<file path="src/rtl/jtag_pkg.sv">
// Shared TAP definitions: IEEE 1149.1 state codes and the next-state rule.
// Also used by the IR/DR cell modules downstream of the TAP.
package jtag_pkg;

   localparam int STATE_W = 4;

   typedef enum logic [STATE_W-1:0] {
      EX2_DR = 4'h0,
      EX1_DR = 4'h1,
      SH_DR  = 4'h2,
      PA_DR  = 4'h3,
      SEL_IR = 4'h4,
      UPD_DR = 4'h5,
      CAP_DR = 4'h6,
      SEL_DR = 4'h7,
      EX2_IR = 4'h8,
      EX1_IR = 4'h9,
      SH_IR  = 4'hA,
      PA_IR  = 4'hB,
      RTI    = 4'hC,
      UPD_IR = 4'hD,
      CAP_IR = 4'hE,
      TLR    = 4'hF
   } tap_state_e;

   function automatic tap_state_e tap_next(input tap_state_e s, input logic tms);
      case (s)
         TLR:    return tms ? TLR    : RTI;
         RTI:    return tms ? SEL_DR : RTI;
         SEL_DR: return tms ? SEL_IR : CAP_DR;
         SEL_IR: return tms ? TLR    : CAP_IR;
         CAP_DR: return tms ? EX1_DR : SH_DR;
         SH_DR:  return tms ? EX1_DR : SH_DR;
         EX1_DR: return tms ? UPD_DR : PA_DR;
         PA_DR:  return tms ? EX2_DR : PA_DR;
         EX2_DR: return tms ? UPD_DR : SH_DR;
         UPD_DR: return tms ? SEL_DR : RTI;
         CAP_IR: return tms ? EX1_IR : SH_IR;
         SH_IR:  return tms ? EX1_IR : SH_IR;
         EX1_IR: return tms ? UPD_IR : PA_IR;
         PA_IR:  return tms ? EX2_IR : PA_IR;
         EX2_IR: return tms ? UPD_IR : SH_IR;
         UPD_IR: return tms ? SEL_DR : RTI;
         default: return TLR;
      endcase
   endfunction

endpackage

</file>
<file path="src/rtl/jtag_sync.sv">
// Multi-flop synchronizer bringing one asynchronous JTAG pin into the ICLK domain.
// RST_VAL sets the idle level the chain presents while and after reset.
module jtag_sync #(
   parameter int   STAGES  = 2,
   parameter logic RST_VAL = 1'b0
) (
   input  logic clk,
   input  logic rst,
   input  logic d,
   output logic q
);

   logic [STAGES-1:0] sync_q;
   logic [STAGES-1:0] sync_d;

   always_comb begin
      sync_d = {sync_q[STAGES-2:0], d};
   end

   always_ff @(posedge clk) begin
      if (rst) begin
         sync_q <= {STAGES{RST_VAL}};
      end else begin
         sync_q <= sync_d;
      end
   end

   assign q = sync_q[STAGES-1];

endmodule

</file>
<file path="src/rtl/jtag_tap_ctrl.sv">
// IEEE 1149.1 TAP controller running entirely on ICLK, with TCK oversampled.
// Produces IR/DR cell strobes and the registered TDO.
module jtag_tap_ctrl
   import jtag_pkg::*;
#(
   parameter int SYNC_STAGES = 2
) (
   input  logic       ICLK,
   input  logic       RST,
   input  logic       TCK,
   input  logic       TMS,
   input  logic       TDI,
   input  logic       tdo_ir,
   input  logic       tdo_dr,
   output logic       tdi_s,
   output logic       TDO,
   output logic       tdo_oe,
   output logic       shift_ir,
   output logic       clk_ir,
   output logic       update_ir,
   output logic       shift_dr,
   output logic       clk_dr,
   output logic       update_dr,
   output logic [3:0] tap_state,
   output logic       test_logic_reset
);

   logic tck_s;
   logic tms_s;
   logic tdi_sync;

   jtag_sync #(.STAGES(SYNC_STAGES), .RST_VAL(1'b0)) u_sync_tck (
      .clk (ICLK),
      .rst (RST),
      .d   (TCK),
      .q   (tck_s)
   );

   // TMS idles high so a reset never lets a stray 0 walk the FSM out of TLR.
   jtag_sync #(.STAGES(SYNC_STAGES), .RST_VAL(1'b1)) u_sync_tms (
      .clk (ICLK),
      .rst (RST),
      .d   (TMS),
      .q   (tms_s)
   );

   jtag_sync #(.STAGES(SYNC_STAGES), .RST_VAL(1'b0)) u_sync_tdi (
      .clk (ICLK),
      .rst (RST),
      .d   (TDI),
      .q   (tdi_sync)
   );

   logic       tck_prev_q, tck_prev_d;
   logic       tck_rise_q, tck_rise_d;
   logic       tck_fall_q, tck_fall_d;
   tap_state_e state_q, state_d;
   logic       tdo_q, tdo_d;
   logic       tdo_oe_q, tdo_oe_d;

   always_comb begin
      tck_prev_d = tck_s;
      tck_rise_d = tck_s & ~tck_prev_q;
      tck_fall_d = ~tck_s & tck_prev_q;

      state_d = state_q;
      if (tck_rise_q) begin
         state_d = tap_next(state_q, tms_s);
      end

      // TDO launches on the falling TCK edge so the host samples it on the next rise.
      tdo_d    = tdo_q;
      tdo_oe_d = tdo_oe_q;
      if (tck_fall_q) begin
         if (state_q == SH_IR) begin
            tdo_d    = tdo_ir;
            tdo_oe_d = 1'b1;
         end else if (state_q == SH_DR) begin
            tdo_d    = tdo_dr;
            tdo_oe_d = 1'b1;
         end else begin
            tdo_oe_d = 1'b0;
         end
      end
   end

   always_ff @(posedge ICLK) begin
      if (RST) begin
         tck_prev_q <= 1'b0;
         tck_rise_q <= 1'b0;
         tck_fall_q <= 1'b0;
         state_q    <= TLR;
         tdo_q      <= 1'b0;
         tdo_oe_q   <= 1'b0;
      end else begin
         tck_prev_q <= tck_prev_d;
         tck_rise_q <= tck_rise_d;
         tck_fall_q <= tck_fall_d;
         state_q    <= state_d;
         tdo_q      <= tdo_d;
         tdo_oe_q   <= tdo_oe_d;
      end
   end

   // Strobes are masked by RST so a reset landing on a TCK edge never clocks a cell.
   assign shift_ir  = ~RST & (state_q == SH_IR);
   assign shift_dr  = ~RST & (state_q == SH_DR);
   assign clk_ir    = ~RST & tck_rise_q & ((state_q == CAP_IR) | (state_q == SH_IR));
   assign clk_dr    = ~RST & tck_rise_q & ((state_q == CAP_DR) | (state_q == SH_DR));
   assign update_ir = ~RST & tck_fall_q & (state_q == UPD_IR);
   assign update_dr = ~RST & tck_fall_q & (state_q == UPD_DR);

   assign tap_state        = state_q;
   assign test_logic_reset = RST | (state_q == TLR);
   assign TDO              = tdo_q;
   assign tdo_oe           = tdo_oe_q;
   assign tdi_s            = tdi_sync;

endmodule

</file>
<file path="config.mk">
export PLATFORM = asap7
export DESIGN_NAME = jtag_tap_ctrl
export DESIGN_NICKNAME = d
export VERILOG_FILES = /design/src/rtl/jtag_pkg.sv /design/src/rtl/jtag_sync.sv /design/src/rtl/jtag_tap_ctrl.sv
export SDC_FILE = /design/constraint.sdc
export NUM_CORES = 1
export LEC_CHECK = 0
export ABC_AREA = 1
export ABC_CLOCK_PERIOD_IN_PS = 195
export BUFFER_PORTS_ARGS = -buffer_cell BUFx2_ASAP7_75t_R
export CAP_MARGIN = 40
export CORE_ASPECT_RATIO = 1.2
export CORE_UTILIZATION = 52
export CORNER = BC
export CTS_CLUSTER_DIAMETER = 20
export DETAILED_ROUTE_END_ITERATION = 7
export GPL_ROUTABILITY_DRIVEN = 0
export GPL_TIMING_DRIVEN = 0
export HOLD_SLACK_MARGIN = 10.0
export PLACE_DENSITY = 0.78
export SLEW_MARGIN = 15
export SYNTH_ARGS = -nofsm -noshare
export SYNTH_HDL_FRONTEND = slang
export SYNTH_SLANG_ARGS = --single-unit
</file>
<file path="constraint.sdc">
# times in ps, capacitances in fF
create_clock -name ICLK -period 195 [get_ports ICLK]
set_input_delay 9.75 -clock ICLK [delete_from_list [all_inputs] [get_ports ICLK]]
set_output_delay 9.75 -clock ICLK [all_outputs]
set_load 5 [all_outputs]
</file>
## After elaboration in Yosys (flattened, before gate mapping)

Index checks and enable logic that the tools add are counted.

- Output and inout port bits: 14
- Flip-flop bits (word level): 15
- Input bits: 7

- Mux-type cells: 17
- Equal/unequal tests: 15
- Bitwise logic cells: 16
- Reduce and logical (&&, ||, !) cells: 6

Operators by type and width:

| kind | count |
|---|---|
| $pmux 4 s12 | 1 |
| $eq 4x4->1 const B | 8 |
| $eq 4x3->1 const B | 4 |
| $mux 2 | 6 |
| $mux 3 | 4 |
| $and 1x1->1 | 10 |
| $eq 4x2->1 const B | 2 |
| $mux 1 | 5 |
| $eq 4x1->1 const B | 1 |
| $logic_not 4->1 | 1 |
| $mux 4 | 1 |
| $reduce_or 2->1 | 2 |
| $not 1->1 | 3 |
| $or 1x1->1 | 3 |
| $reduce_or 3->1 | 1 |
| $reduce_and 2->1 | 1 |
| $reduce_bool 2->1 | 1 |

## Longest topological paths before layout

Gate-level depths: netlist (run 1).

- Word-level depth: 3
- Mapped depth: 8
- Mapped depth without buffers: 7

## Hierarchy

Synthesis (run 1) repeated with hierarchy kept, for this count alone.

- Cell total of the unflattened synthesis: 87
- Area total of the unflattened synthesis: 11.052 um^2

Modules (own cells, without submodules):

| module | times used | seq. area each (um^2) | area each (um^2) | cells an instance |
|---|---|---|---|---|
| jtag_tap_ctrl | 1 | 2.624 | 8.194 | 68 |
| jtag_sync (u_sync_tck ...) | 2 | 0.583 | 0.977 | 6 |
| jtag_sync (u_sync_tms) | 1 | 0.583 | 0.904 | 7 |

## Worst setup path before layout (run 1)

OpenSTA, ideal clock, no wires.

- Path kind: flip-flop to flip-flop
- Start: reg state_q[2] (netlist: tap_state[2])
- End: reg tdo_q (netlist: TDO)
- Data arrival time: 133.9 ps
- Slack: 45.8 ps
- Data required time: 179.7 ps
- Buffers on the path: 0
- Cell stages (with the launch flop): 5
- Library setup time: 15.3 ps
- Cell sequence: DFFHQNx1 INVx3 OR4x2 AO21x1 NOR2x1

- Word-level cells in the longest chain between the ends: 3
- Elaborated cells on any way between the ends: 5
- Classes of those cells: eq/ne (2); mux (1); reduce/logical (2)

RTL lines:

| element | line | RTL |
|---|---|---|
| start: declaration | jtag_tap_ctrl.sv:57 | `tap_state_e state_q, state_d;` |
| start signal: assignment | jtag_tap_ctrl.sv:99 | `state_q <= state_d;` |
| $eq 4x4->1 or $eq 4x2->1 (tied branches) | jtag_tap_ctrl.sv:75, jtag_tap_ctrl.sv:78 |  |
| $reduce_bool 2->1 (no source line) | -- |  |
| $reduce_and 2->1 (no source line) | -- |  |
| end signal: assignment | jtag_tap_ctrl.sv:100 | `tdo_q <= tdo_d;` |
| end: declaration | jtag_tap_ctrl.sv:58 | `logic tdo_q, tdo_d;` |

Parallel ways exist; a longest one is shown, timed or not.
A chain may end at the register's enable or synchronous reset.

## Final worst setup path (run 1)

- Start: reg state_q[2] (netlist: tap_state[2])
- End: out test_logic_reset

- Word-level cells in the longest chain between the ends: 2

RTL lines:

| element | line | RTL |
|---|---|---|
| $eq 4x4->1 | jtag_tap_ctrl.sv:114 | `assign test_logic_reset = RST \| (state_q == TLR);` |
| $or 1x1->1 | jtag_tap_ctrl.sv:114 |  |
| end: declaration | jtag_tap_ctrl.sv:25 | `output logic test_logic_reset` |

Every way passes these cells.

==> results of run 1 <==
## sequential cells by signal, indices dropped and copies added, names as in the netlist
register           count
tck_rise_q             1
TDO                    1
u_sync_tdi.sync_q      2
u_sync_tms.sync_q      2
tck_fall_q             1
tdo_oe                 1
u_sync_tck.sync_q      2
tap_state              4
tck_prev_q             1
## metal layers
layer  wire length [um]  GRT usage, %  part of all wire (%)  vias up
M1                    -             -                     -      325
M2                   64          11.4                    35      386
M3                   96          12.7                    52       35
M4                   17          3.15                   9.2       10
M5                    6          2.08                   3.3        0
M6                    0             0                     0        0
M7                    0             0                     0        -
## how the worst min path moves through the flow
stage	startpoint	to	slack, ps	depth (start not counted)
after floorplan	TCK	u_sync_tck.sync_q[0]	12	1
after global placement	TDI	u_sync_tdi.sync_q[0]	24	2
after detailed placement	TCK	u_sync_tck.sync_q[0]	24	2
after CTS	RST	tap_state[3]	11	4
after global routing	TDI	u_sync_tdi.sync_q[0]	12	4
final	TDI	u_sync_tdi.sync_q[0]	12	4
## logic make-up after synthesis
group / after synthesis / synth area share (%)
AND/OR/NAND/NOR: 32 / 29.5
AO/OA/AOI/OAI: 17 / 17.8
buffers and inverters: 17 / 11.2
flip-flops: 15 / 41.5
## where the power goes
group	switching, mW	leakage (nW)	internal, mW
Sequential	0.00220	2.24	0.118
Clock	0.0366	0.174	0.0274
Combinational	0.0159	6.80	0.0138
## critical path, cell delays in order, from the launching register on
cell                  delay [ps]
DFFHQNx1_ASAP7_75t_R          60
NOR2x1_ASAP7_75t_R            21
NAND2x1_ASAP7_75t_R           17
INVx2_ASAP7_75t_R              8
AO21x1_ASAP7_75t_R            15
BUFx2_ASAP7_75t_R             19
## final cells by class
| class | count | share of cell area, % |
|---|---|---|
| buffer | 3 | 2.72 |
| clock buffer | 4 | 2.09 |
| inverter | 14 | 5.75 |
| multi-input combinational | 49 | 35.8 |
| sequential | 15 | 31.4 |
| tap | 34 | 7.11 |
| timing repair buffer | 29 | 15.2 |
## synthesized netlist by cell type
master,count
AND2x2_ASAP7_75t_R,3
AND2x4_ASAP7_75t_R,1
AND3x1_ASAP7_75t_R,1
AND4x1_ASAP7_75t_R,1
AND5x1_ASAP7_75t_R,2
AO21x1_ASAP7_75t_R,5
AO32x1_ASAP7_75t_R,1
AOI211x1_ASAP7_75t_R,1
AOI21x1_ASAP7_75t_R,5
AOI22x1_ASAP7_75t_R,1
BUFx3_ASAP7_75t_R,1
BUFx6f_ASAP7_75t_R,2
DFFHQNx1_ASAP7_75t_R,15
INVx1_ASAP7_75t_R,8
INVx2_ASAP7_75t_R,4
INVx3_ASAP7_75t_R,1
INVx8_ASAP7_75t_R,1
NAND2x1_ASAP7_75t_R,7
NAND2x2_ASAP7_75t_R,1
NOR2x1_ASAP7_75t_R,11
NOR2x2_ASAP7_75t_R,1
OA21x2_ASAP7_75t_R,3
OAI21x1_ASAP7_75t_R,1
OR2x2_ASAP7_75t_R,2
OR4x2_ASAP7_75t_R,2
## through the flow
step / setup WS, ps / util [%] / cells / hold WS (ps) / cell area, sq um
after detailed placement: 45.8 / 69.9 / 135 / 23.7 / 13.0
final: 13.0 / 75.0 / 148 / 12.0 / 13.9
after global placement: 45.7 / 69.9 / 135 / 23.6 / 13.0
after floorplan: 45.8 / - / 81 / 11.9 / 10.5
after global routing: 6.47 / 75.0 / 148 / 12.4 / 13.9
after CTS: 12.3 / 75.0 / 148 / 11.0 / 13.9
## layout by cell type, fill, tap and decap left out, drive strengths merged, types with 3 or more instances in the layout
cell type | netlist | layout
AO21 | 5 | 5
DFFHQN | 15 | 15
NOR2 | 12 | 12
AND2 | 4 | 4
NAND2 | 8 | 8
BUF | 3 | 36
AOI21 | 5 | 5
OA21 | 3 | 3
INV | 14 | 14
==> run metrics, run 1 <==
Post-Syn Instances 81; cell area after synthesis 10.5 sq um; clock buffer count from CTS 3; buffer count from post-CTS setup fixing 0; Row Count 17; Peak supply drop 3.52 mV; via count of the first global-routing pass 794; summed negative setup slack over all endpoints 0 ps; worst reg-to-reg path cell count 6; Filler cells 116; die outline width 6.11 um; Setup CP Type register to output port; count of max-cap constraint violations 0; hold violation total from the final report 0; clock root cell BUFx2_ASAP7_75t_R; leading area contributor after synthesis DFFHQNx1_ASAP7_75t_R; max_slew headroom 83.7%; unrepaired setup endpoints after global routing false; number of inserted diodes 0; wire per inst 1.24 um; IO buf count 20; worst endpoint required time 185 ps; register bit total from synthesis 15; total wire length 184 um; pin count of the biggest net entering global routing 11; minimum setup slack among reg-to-reg paths 44 ps; Worst Setup SP tap_state[2]; level count of the clock H-tree 1; total congestion overflow after global routing 0; total nets after synthesis 88; first-pass GRT wire length 326 um; cell types with the largest area share after synthesis DFFHQNx1_ASAP7_75t_R, NOR2x1_ASAP7_75t_R, NAND2x1_ASAP7_75t_R; Detail Route Antenna Nets 0; IO Pins 21; area of the core 18.6 sq um; post-synthesis to final-layout area growth 32.2%; Reg-to-Reg End TDO; number of distinct library cell variants in the gate-level netlist after synthesis 25; power density over the cells 15400 mW/mm^2; FF/Latch Area 4.37 sq um; actual slew at the worst max-slew pin 52.1 ps; Clock Skews 1.78 ps; static leakage 9.21 nW; area share of the leading cell type in the synthesized netlist 41.5%; number of pins with negative max-slew slack in the final report 0; CTS hold repair buffers 9; DRC 0; number of warnings reported in the yosys synthesis log 1; run status finished, final reports clean; post-DR vias/cell 5.11; Initial Utilization 56.7%; die area 42.4 sq um; y dimension of the die 6.93 um; fraction of final layout cells sized beyond drive strength 1 48.2%; total routing resource utilization after global routing 6.03%; Clock transition at path regs 19 ps; Arr. time, crit path 172 ps; timing-limited maximum frequency 5.49 GHz; Worst-Skew Late Latency 31 ps; launching point of the worst reg2reg path tap_state[2]; area of combinational cells with multiple inputs 4.99 sq um; half-perimeter wire length after detailed placement 138 um; TritonCTS clock tree done; Bufs on Longest Clock Path 2; Design Power 214 uW; via count 756; type of destination of the critical path output port; largest fanout of any net on the critical path 5; count of final setup violators 0; final net count 122; proportion of synthesized chip area in sequential cells 41.5%; syn avg cell area 0.130 sq um; final clock period utilization by the worst path 93.3%; total iterations of the first detailed-routing run 2; startpoint type of the worst setup path register; # clock sinks 15; worst hold path type input port to register; starting DRC count in detailed routing 15; Resized cells post-CTS 0; final period demand of the worst path 182 ps; end point of the critical path test_logic_reset
Power figures use the tool's default switching activity.
==> run 2: changes to the inputs <==
ABC_AREA = default   (was 1)
CORE_UTILIZATION = 51   (was 52)
PLACE_DENSITY = 0.77   (was 0.78)
==> run metrics, run 2 <==
Initial Utilization 52.7% (-4.0 points); Resized cells post-CTS 0 (unchanged); level count of the clock H-tree 1 (unchanged); power density over the cells 17800 mW/mm^2 (+16%); largest fanout of any net on the critical path 9 (+4); largest incremental delay on the critical path 41 ps (-19 ps); total nets after synthesis 88 (unchanged); worst endpoint required time 185 ps (about the same); cell types with the largest area share after synthesis DFFHQNx1_ASAP7_75t_R, OA21x2_ASAP7_75t_R, AND2x2_ASAP7_75t_R; wire per inst 1.22 um (-1.9%); max_slew headroom 82.6% (-1.1 points); top cell types by occurrence after synthesis DFFHQNx1_ASAP7_75t_R, INVx1_ASAP7_75t_R, OA21x2_ASAP7_75t_R; count of final setup violators 0 (unchanged); buffering stage count on the worst path with inverters included 4 (+2); count leader, synth DFFHQNx1_ASAP7_75t_R; leading area contributor after synthesis DFFHQNx1_ASAP7_75t_R; y dimension of the die 6.97 um (+0.59%); flip-flop count of the largest register, all copies and words added 4 (unchanged); number of pins with negative max-slew slack in the final report 0 (unchanged); commonest non-fill, non-tap cells in the layout BUFx2_ASAP7_75t_R, DFFHQNx1_ASAP7_75t_R, INVx1_ASAP7_75t_R; Worst-Skew Late Latency 32 ps (about the same); final clock period utilization by the worst path 95.5% (+2.2 points); area share of the leading cell type in the synthesized netlist 41.6% (+0.12 points); via count of the first global-routing pass 784 (-1.3%); Post-Syn Instances 81 (unchanged); list of cells traversed by the critical path BUFx6f -> INVx4 -> OR4x2 -> OR3x1 -> INVx1 -> BUFx2; timing-limited maximum frequency 5.37 GHz (-2.3%); final period demand of the worst path 186 ps (+4.24 ps); worst hold margin 11.9 ps (-0.0882 ps); worst hold path type input port to register; area of the core 19.9 sq um (+7.3%); DRC 0 (unchanged); number of inserted diodes 0 (unchanged); # clock sinks 15 (unchanged); via count 773 (+2.2%); IO Pins 21 (unchanged); number of warnings reported in the yosys synthesis log 1 (unchanged); register bit total from synthesis 15 (unchanged); number of distinct library cell variants in the gate-level netlist after synthesis 25 (unchanged); Arr. time, crit path 176 ps (+4 ps); post-DR vias/cell 5.15 (+0.89%); cell area after synthesis 10.5 sq um (-0.28%); total routing resource utilization after global routing 5.84% (-0.19 points); proportion of synthesized chip area in sequential cells 41.6% (+0.12 points); minimum setup slack among reg-to-reg paths 54 ps (+9 ps); fraction of final layout cells sized beyond drive strength 1 54.4% (+6.1 points); leading cell type in the layout, fill and taps excluded BUFx2_ASAP7_75t_R; startpoint type of the worst setup path register; total iterations of the first detailed-routing run 2 (unchanged); actual slew at the worst max-slew pin 55.8 ps (+3.65 ps); type of destination of the critical path output port; Detail Route Antenna Nets 0 (unchanged); die outline width 6.14 um (+0.56%); total wire length 183 um (-0.54%); clock buffer count from CTS 3 (unchanged); hold violation total from the final report 0 (unchanged); count of max-cap constraint violations 0 (unchanged); cell family contributing the most delay on the critical path simple AND/OR/NAND/NOR gates; Peak supply drop 6.06 mV (+72%); IO buf count 20 (unchanged); post-synthesis to final-layout area growth 34.4%; half-perimeter wire length after detailed placement 131 um (-5.5%); die area 42.8 sq um (+1.2%); syn avg cell area 0.130 sq um (-0.28%); most used flip-flop cell after synthesis DFFHQNx1_ASAP7_75t_R; Setup CP Type register to output port; unrepaired setup endpoints after global routing false; Clock Skews 2.60 ps (+0.821 ps); total congestion overflow after global routing 0 (unchanged); summed negative setup slack over all endpoints 0 ps (unchanged); Row Count 18 (+1); pin count of the biggest net entering global routing 11 (unchanged); run status finished, final reports clean; starting DRC count in detailed routing 21 (+6); clock root cell BUFx2_ASAP7_75t_R; final net count 122 (unchanged); static leakage 10.0 nW (+8.7%); critical path's slowest cell DFFHQNx1_ASAP7_75t_R; Clock transition at path regs 19 ps (about the same); Bufs on Longest Clock Path 2 (unchanged); TritonCTS clock tree done; share of flip-flops with an asynchronous set or reset after synthesis 0% (unchanged); first-pass GRT wire length 322 um (-1.2%)
## run 2: through the flow
stage | power, mW | setup WS [ps] | utilization (%) | cell area (sq um) | std cells
after floorplan | 0.151 | 52.3 | - | 10.5 | 81
after global placement | 0.158 | 45.9 | 65.3 | 13.0 | 137
after detailed placement | 0.158 | 45.4 | 65.3 | 13.0 | 137
after CTS | 0.252 | 8.39 | 70.8 | 14.1 | 150
after global routing | 0.257 | 3.51 | 70.8 | 14.1 | 150
final | 0.252 | 8.77 | 70.8 | 14.1 | 150
## run 2: final timing paths
check / start / end / depth (start not counted)
max reg2reg: tap_state[2] / TDO / 5
max: tap_state[1] / update_ir / 6
min reg2reg: u_sync_tms.sync_q[0] / u_sync_tms.sync_q[1] / 1
min: TCK / u_sync_tck.sync_q[0] / 4
## run 2: routing by layer
metal / vias to the layer above / wire length (um) / GRT usage [%]
M7: - / 0 / 0
M6: 0 / 0 / 0
M5: 0 / 9 / 2.68
M4: 11 / 18 / 2.81
M3: 41 / 88 / 11.5
M2: 385 / 67 / 11.7
M1: 336 / - / -
## run 2: cells by family (layout without fill, tap and decap cells)
| kind of cell | after synthesis | count (layout) | share of synthesized area [%] |
|---|---|---|---|
| AOI/OAI and AO/OA | 16 | 16 | 15.8 |
| and+or+nand+nor | 31 | 31 | 27.6 |
| DFF | 15 | 15 | 41.6 |
| buffers and inverters | 19 | 52 | 15.0 |
## run 2: layout make-up
| cell class | count | area (sq um) |
|---|---|---|
| Fill cell | 123 | 5.82 |
| Multi-Input combinational cell | 47 | 4.56 |
| Sequential cell | 15 | 4.37 |
| Timing Repair Buffer | 29 | 2.11 |
| Tap cell | 36 | 1.05 |
| Inverter | 14 | 0.802 |
| Buffer | 5 | 0.773 |
| Clock buffer | 4 | 0.452 |
## run 2: repair_timing
item | 4_1_cts | 5_1_grt
setup buffers | 0 | 0
hold buffers | 9 | 0
hold endpoints to repair | 7 | 0
endpoints found under the setup margin | 0 | 0
## run 2: power by group
part           internal (mW)  switching [mW]  total [mW]
combinational         0.0186          0.0170      0.0356
sequential             0.119         0.00269       0.122
clock                 0.0552          0.0389      0.0942
## run 2: worst reg2reg max path, delay by kind of cell (launching register included)
kind,cells,stage delay [ps]
DFF,1,45
AOI/OAI and AO/OA,1,20
buffers and inverters,2,26
and+or+nand+nor,2,45
==> run 3: changes to the inputs <==
==> constraint.sdc (replaced) <==
# times in ps, capacitances in fF
create_clock -name ICLK -period 195 [get_ports ICLK]
set_input_delay 19.5 -clock ICLK [delete_from_list [all_inputs] [get_ports ICLK]]
set_output_delay 19.5 -clock ICLK [all_outputs]
set_load 5 [all_outputs]
==> run metrics, run 3 (synthesis results as in run 2) <==
run status finished, final reports clean; switching power summed over all nets 58.5 uW (-0.36%); leading cell type in the layout, fill and taps excluded BUFx2_ASAP7_75t_R; Worst-Skew Late Latency 32 ps (about the same); sequential power share 48.2% (-0.2 points); total iterations of the first detailed-routing run 2 (unchanged); post-DR vias/cell 5.21 (+1.1%); IO buf count 20 (unchanged); starting DRC count in detailed routing 15 (-29%); largest fanout of any net on the critical path 7 (-2); flip-flop count of the largest register, all copies and words added 4 (unchanged); power density over the cells 17700 mW/mm^2 (-0.66%); Reg-to-Reg End TDO; Bufs on Longest Clock Path 2 (unchanged); static leakage 10.3 nW (+2.7%); via count 787 (+1.8%); Arr. time, crit path 171 ps (-5 ps); wire per inst 1.26 um (+3.1%); total routing resource utilization after global routing 5.72% (-0.12 points); final net count 123 (+0.82%); startpoint type of the worst setup path register; final clock period utilization by the worst path 97.9% (+2.4 points); count of final setup violators 0 (unchanged); # clock sinks 15 (unchanged); Final Core Density 71.5% (+0.66 points); commonest non-fill, non-tap cells in the layout BUFx2_ASAP7_75t_R, DFFHQNx1_ASAP7_75t_R, INVx1_ASAP7_75t_R; wire length on M4 18 um (unchanged); worst reg-to-reg path cell count 6 (+1); Clock transition at path regs 19 ps (about the same); worst hold path type input port to register; pin count of the biggest net entering global routing 11 (unchanged); part of the power in the clock network 37.3% (about the same); number of inserted diodes 0 (unchanged); worst slack, placed 35.7 ps (-9.75 ps); worst endpoint required time 176 ps (-10 ps); area of the core 19.9 sq um (unchanged); number of pins with negative max-slew slack in the final report 0 (unchanged); clock root cell BUFx2_ASAP7_75t_R; capture endpoint of the worst hold path u_sync_tms.sync_q[0]; Worst Setup SP tap_state[1]; launching point of the worst reg2reg path tap_state[2]; total congestion overflow after global routing 0 (unchanged); fraction of final layout cells sized beyond drive strength 1 54.8% (+0.40 points); total wire length 190 um (+3.8%); M2 usage 11.2% (-0.47 points); level count of the clock H-tree 1 (unchanged); Clock Skews 2.72 ps (+0.124 ps); y dimension of the die 6.97 um (unchanged); DRC 0 (unchanged); die outline width 6.14 um (unchanged); WL M2 68 um (+1.5%); hold violation total from the final report 0 (unchanged); timing-limited maximum frequency 5.24 GHz (-2.5%); clock buffer count from CTS 3 (unchanged); cell count of the worst hold path 3 (-1); post-synthesis to final-layout area growth 35.6%; Initial Utilization 52.7% (unchanged); Internal Pwr Total 194 uW (+0.45%); count of max-cap constraint violations 0 (unchanged); GRT M3 Usage 11.1% (-0.36 points); actual slew at the worst max-slew pin 56.0 ps (+0.210 ps); minimum setup slack among reg-to-reg paths 41 ps (-13 ps); via count of the first global-routing pass 772 (-1.5%); TritonCTS clock tree done; Detail Route Antenna Nets 0 (unchanged); final worst-path setup slack 4.06 ps (-4.71 ps); final period demand of the worst path 191 ps (+4.71 ps); Filler cells 123 (unchanged); Peak supply drop 6.00 mV (-0.99%); part of the total power dissipated in combinational logic 14.6% (+0.4 points); die area 42.8 sq um (unchanged); Switching Share 23.2% (-0.15 points); IO Pins 21 (unchanged); M4 track demand over resource in global routing 3.02% (+0.21 points); busiest grt layer M2; count of placed standard cells in the final layout, fillers left out 151 (+0.67%); half-perimeter wire length after detailed placement 131 um (unchanged); type of destination of the critical path output port; M3 wire length 93 um (+5.7%); Row Count 18 (unchanged); launch point of the worst hold path TMS; first-pass GRT wire length 316 um (-1.9%); max_slew headroom 82.5% (about the same); Setup CP Type register to output port; number of placed cells counting well taps 137 (unchanged)
-- run 3: cell count changes in the layout (fill, tap and decap cells not counted) --
cell	previous run	this run
BUFx3_ASAP7_75t_R	0	6
BUFx2_ASAP7_75t_R	33	28
BUFx12_ASAP7_75t_R	1	2
BUFx12f_ASAP7_75t_R	1	0
-- run 3: metal layers --
metal | share of wire, % | up-vias
M7 | 0 | -
M6 | 0 | 0
M5 | 5.3 | 0
M4 | 9.5 | 13
M3 | 49 | 38
M2 | 36 | 398
M1 | - | 338
-- run 3: area by class of cell --
cell class | instances | area [sq um] | share of cell area [%]
multi-input combinational | 47 | 4.56 | 32.0
sequential | 15 | 4.37 | 30.7
buffer | 5 | 0.744 | 5.21
inverter | 14 | 0.802 | 5.62
clock buffer | 4 | 0.452 | 3.17
timing repair buffer | 30 | 2.27 | 16.0
tap | 36 | 1.05 | 7.36
-- run 3: critical path, stage by stage (launching register included) --
cell and delay, ps:
DFFHQNx1_ASAP7_75t_R 41, BUFx6f_ASAP7_75t_R 16, INVx4_ASAP7_75t_R 7, OR4x2_ASAP7_75t_R 32, INVx1_ASAP7_75t_R 7, AND3x1_ASAP7_75t_R 17, BUFx2_ASAP7_75t_R 19
-- run 3: per-stage QoR --
step	TNS [ps]	hold slack, ps	power (mW)	area (sq um)
after global placement	0	30.6	0.158	13.0
after floorplan	0	21.7	0.151	10.5
after global routing	-0.118	11.1	0.257	14.3
after CTS	0	11.4	0.250	13.9
after detailed placement	0	31.2	0.158	13.0
final	0	11.9	0.252	14.3
-- run 3: timing repair --
| action | in CTS | in global routing |
|---|---|---|
| endpoints found under the hold margin | 3 | 0 |
| hold buffers | 5 | 0 |
| pin swaps | 0 | 2 |
| gates resized for setup | 1 | 1 |
| setup buffers | 0 | 5 |
| endpoints found under the setup margin | 1 | 2 |
-- run 3: worst max path at each step --
stage	to
after detailed placement	update_ir
after global placement	update_ir
final	update_dr
after global routing	update_dr
after floorplan	update_ir
after CTS	update_ir
-- run 3: power by group through the flow --
stage | Sequential, mW | Clock [mW] | Combinational (mW)
after global placement | 0.126 | 0 | 0.0314
after global routing | 0.122 | 0.0977 | 0.0382
after detailed placement | 0.126 | 0 | 0.0318
final | 0.121 | 0.0940 | 0.0367
after CTS | 0.122 | 0.0949 | 0.0340
after floorplan | 0.126 | 0 | 0.0252
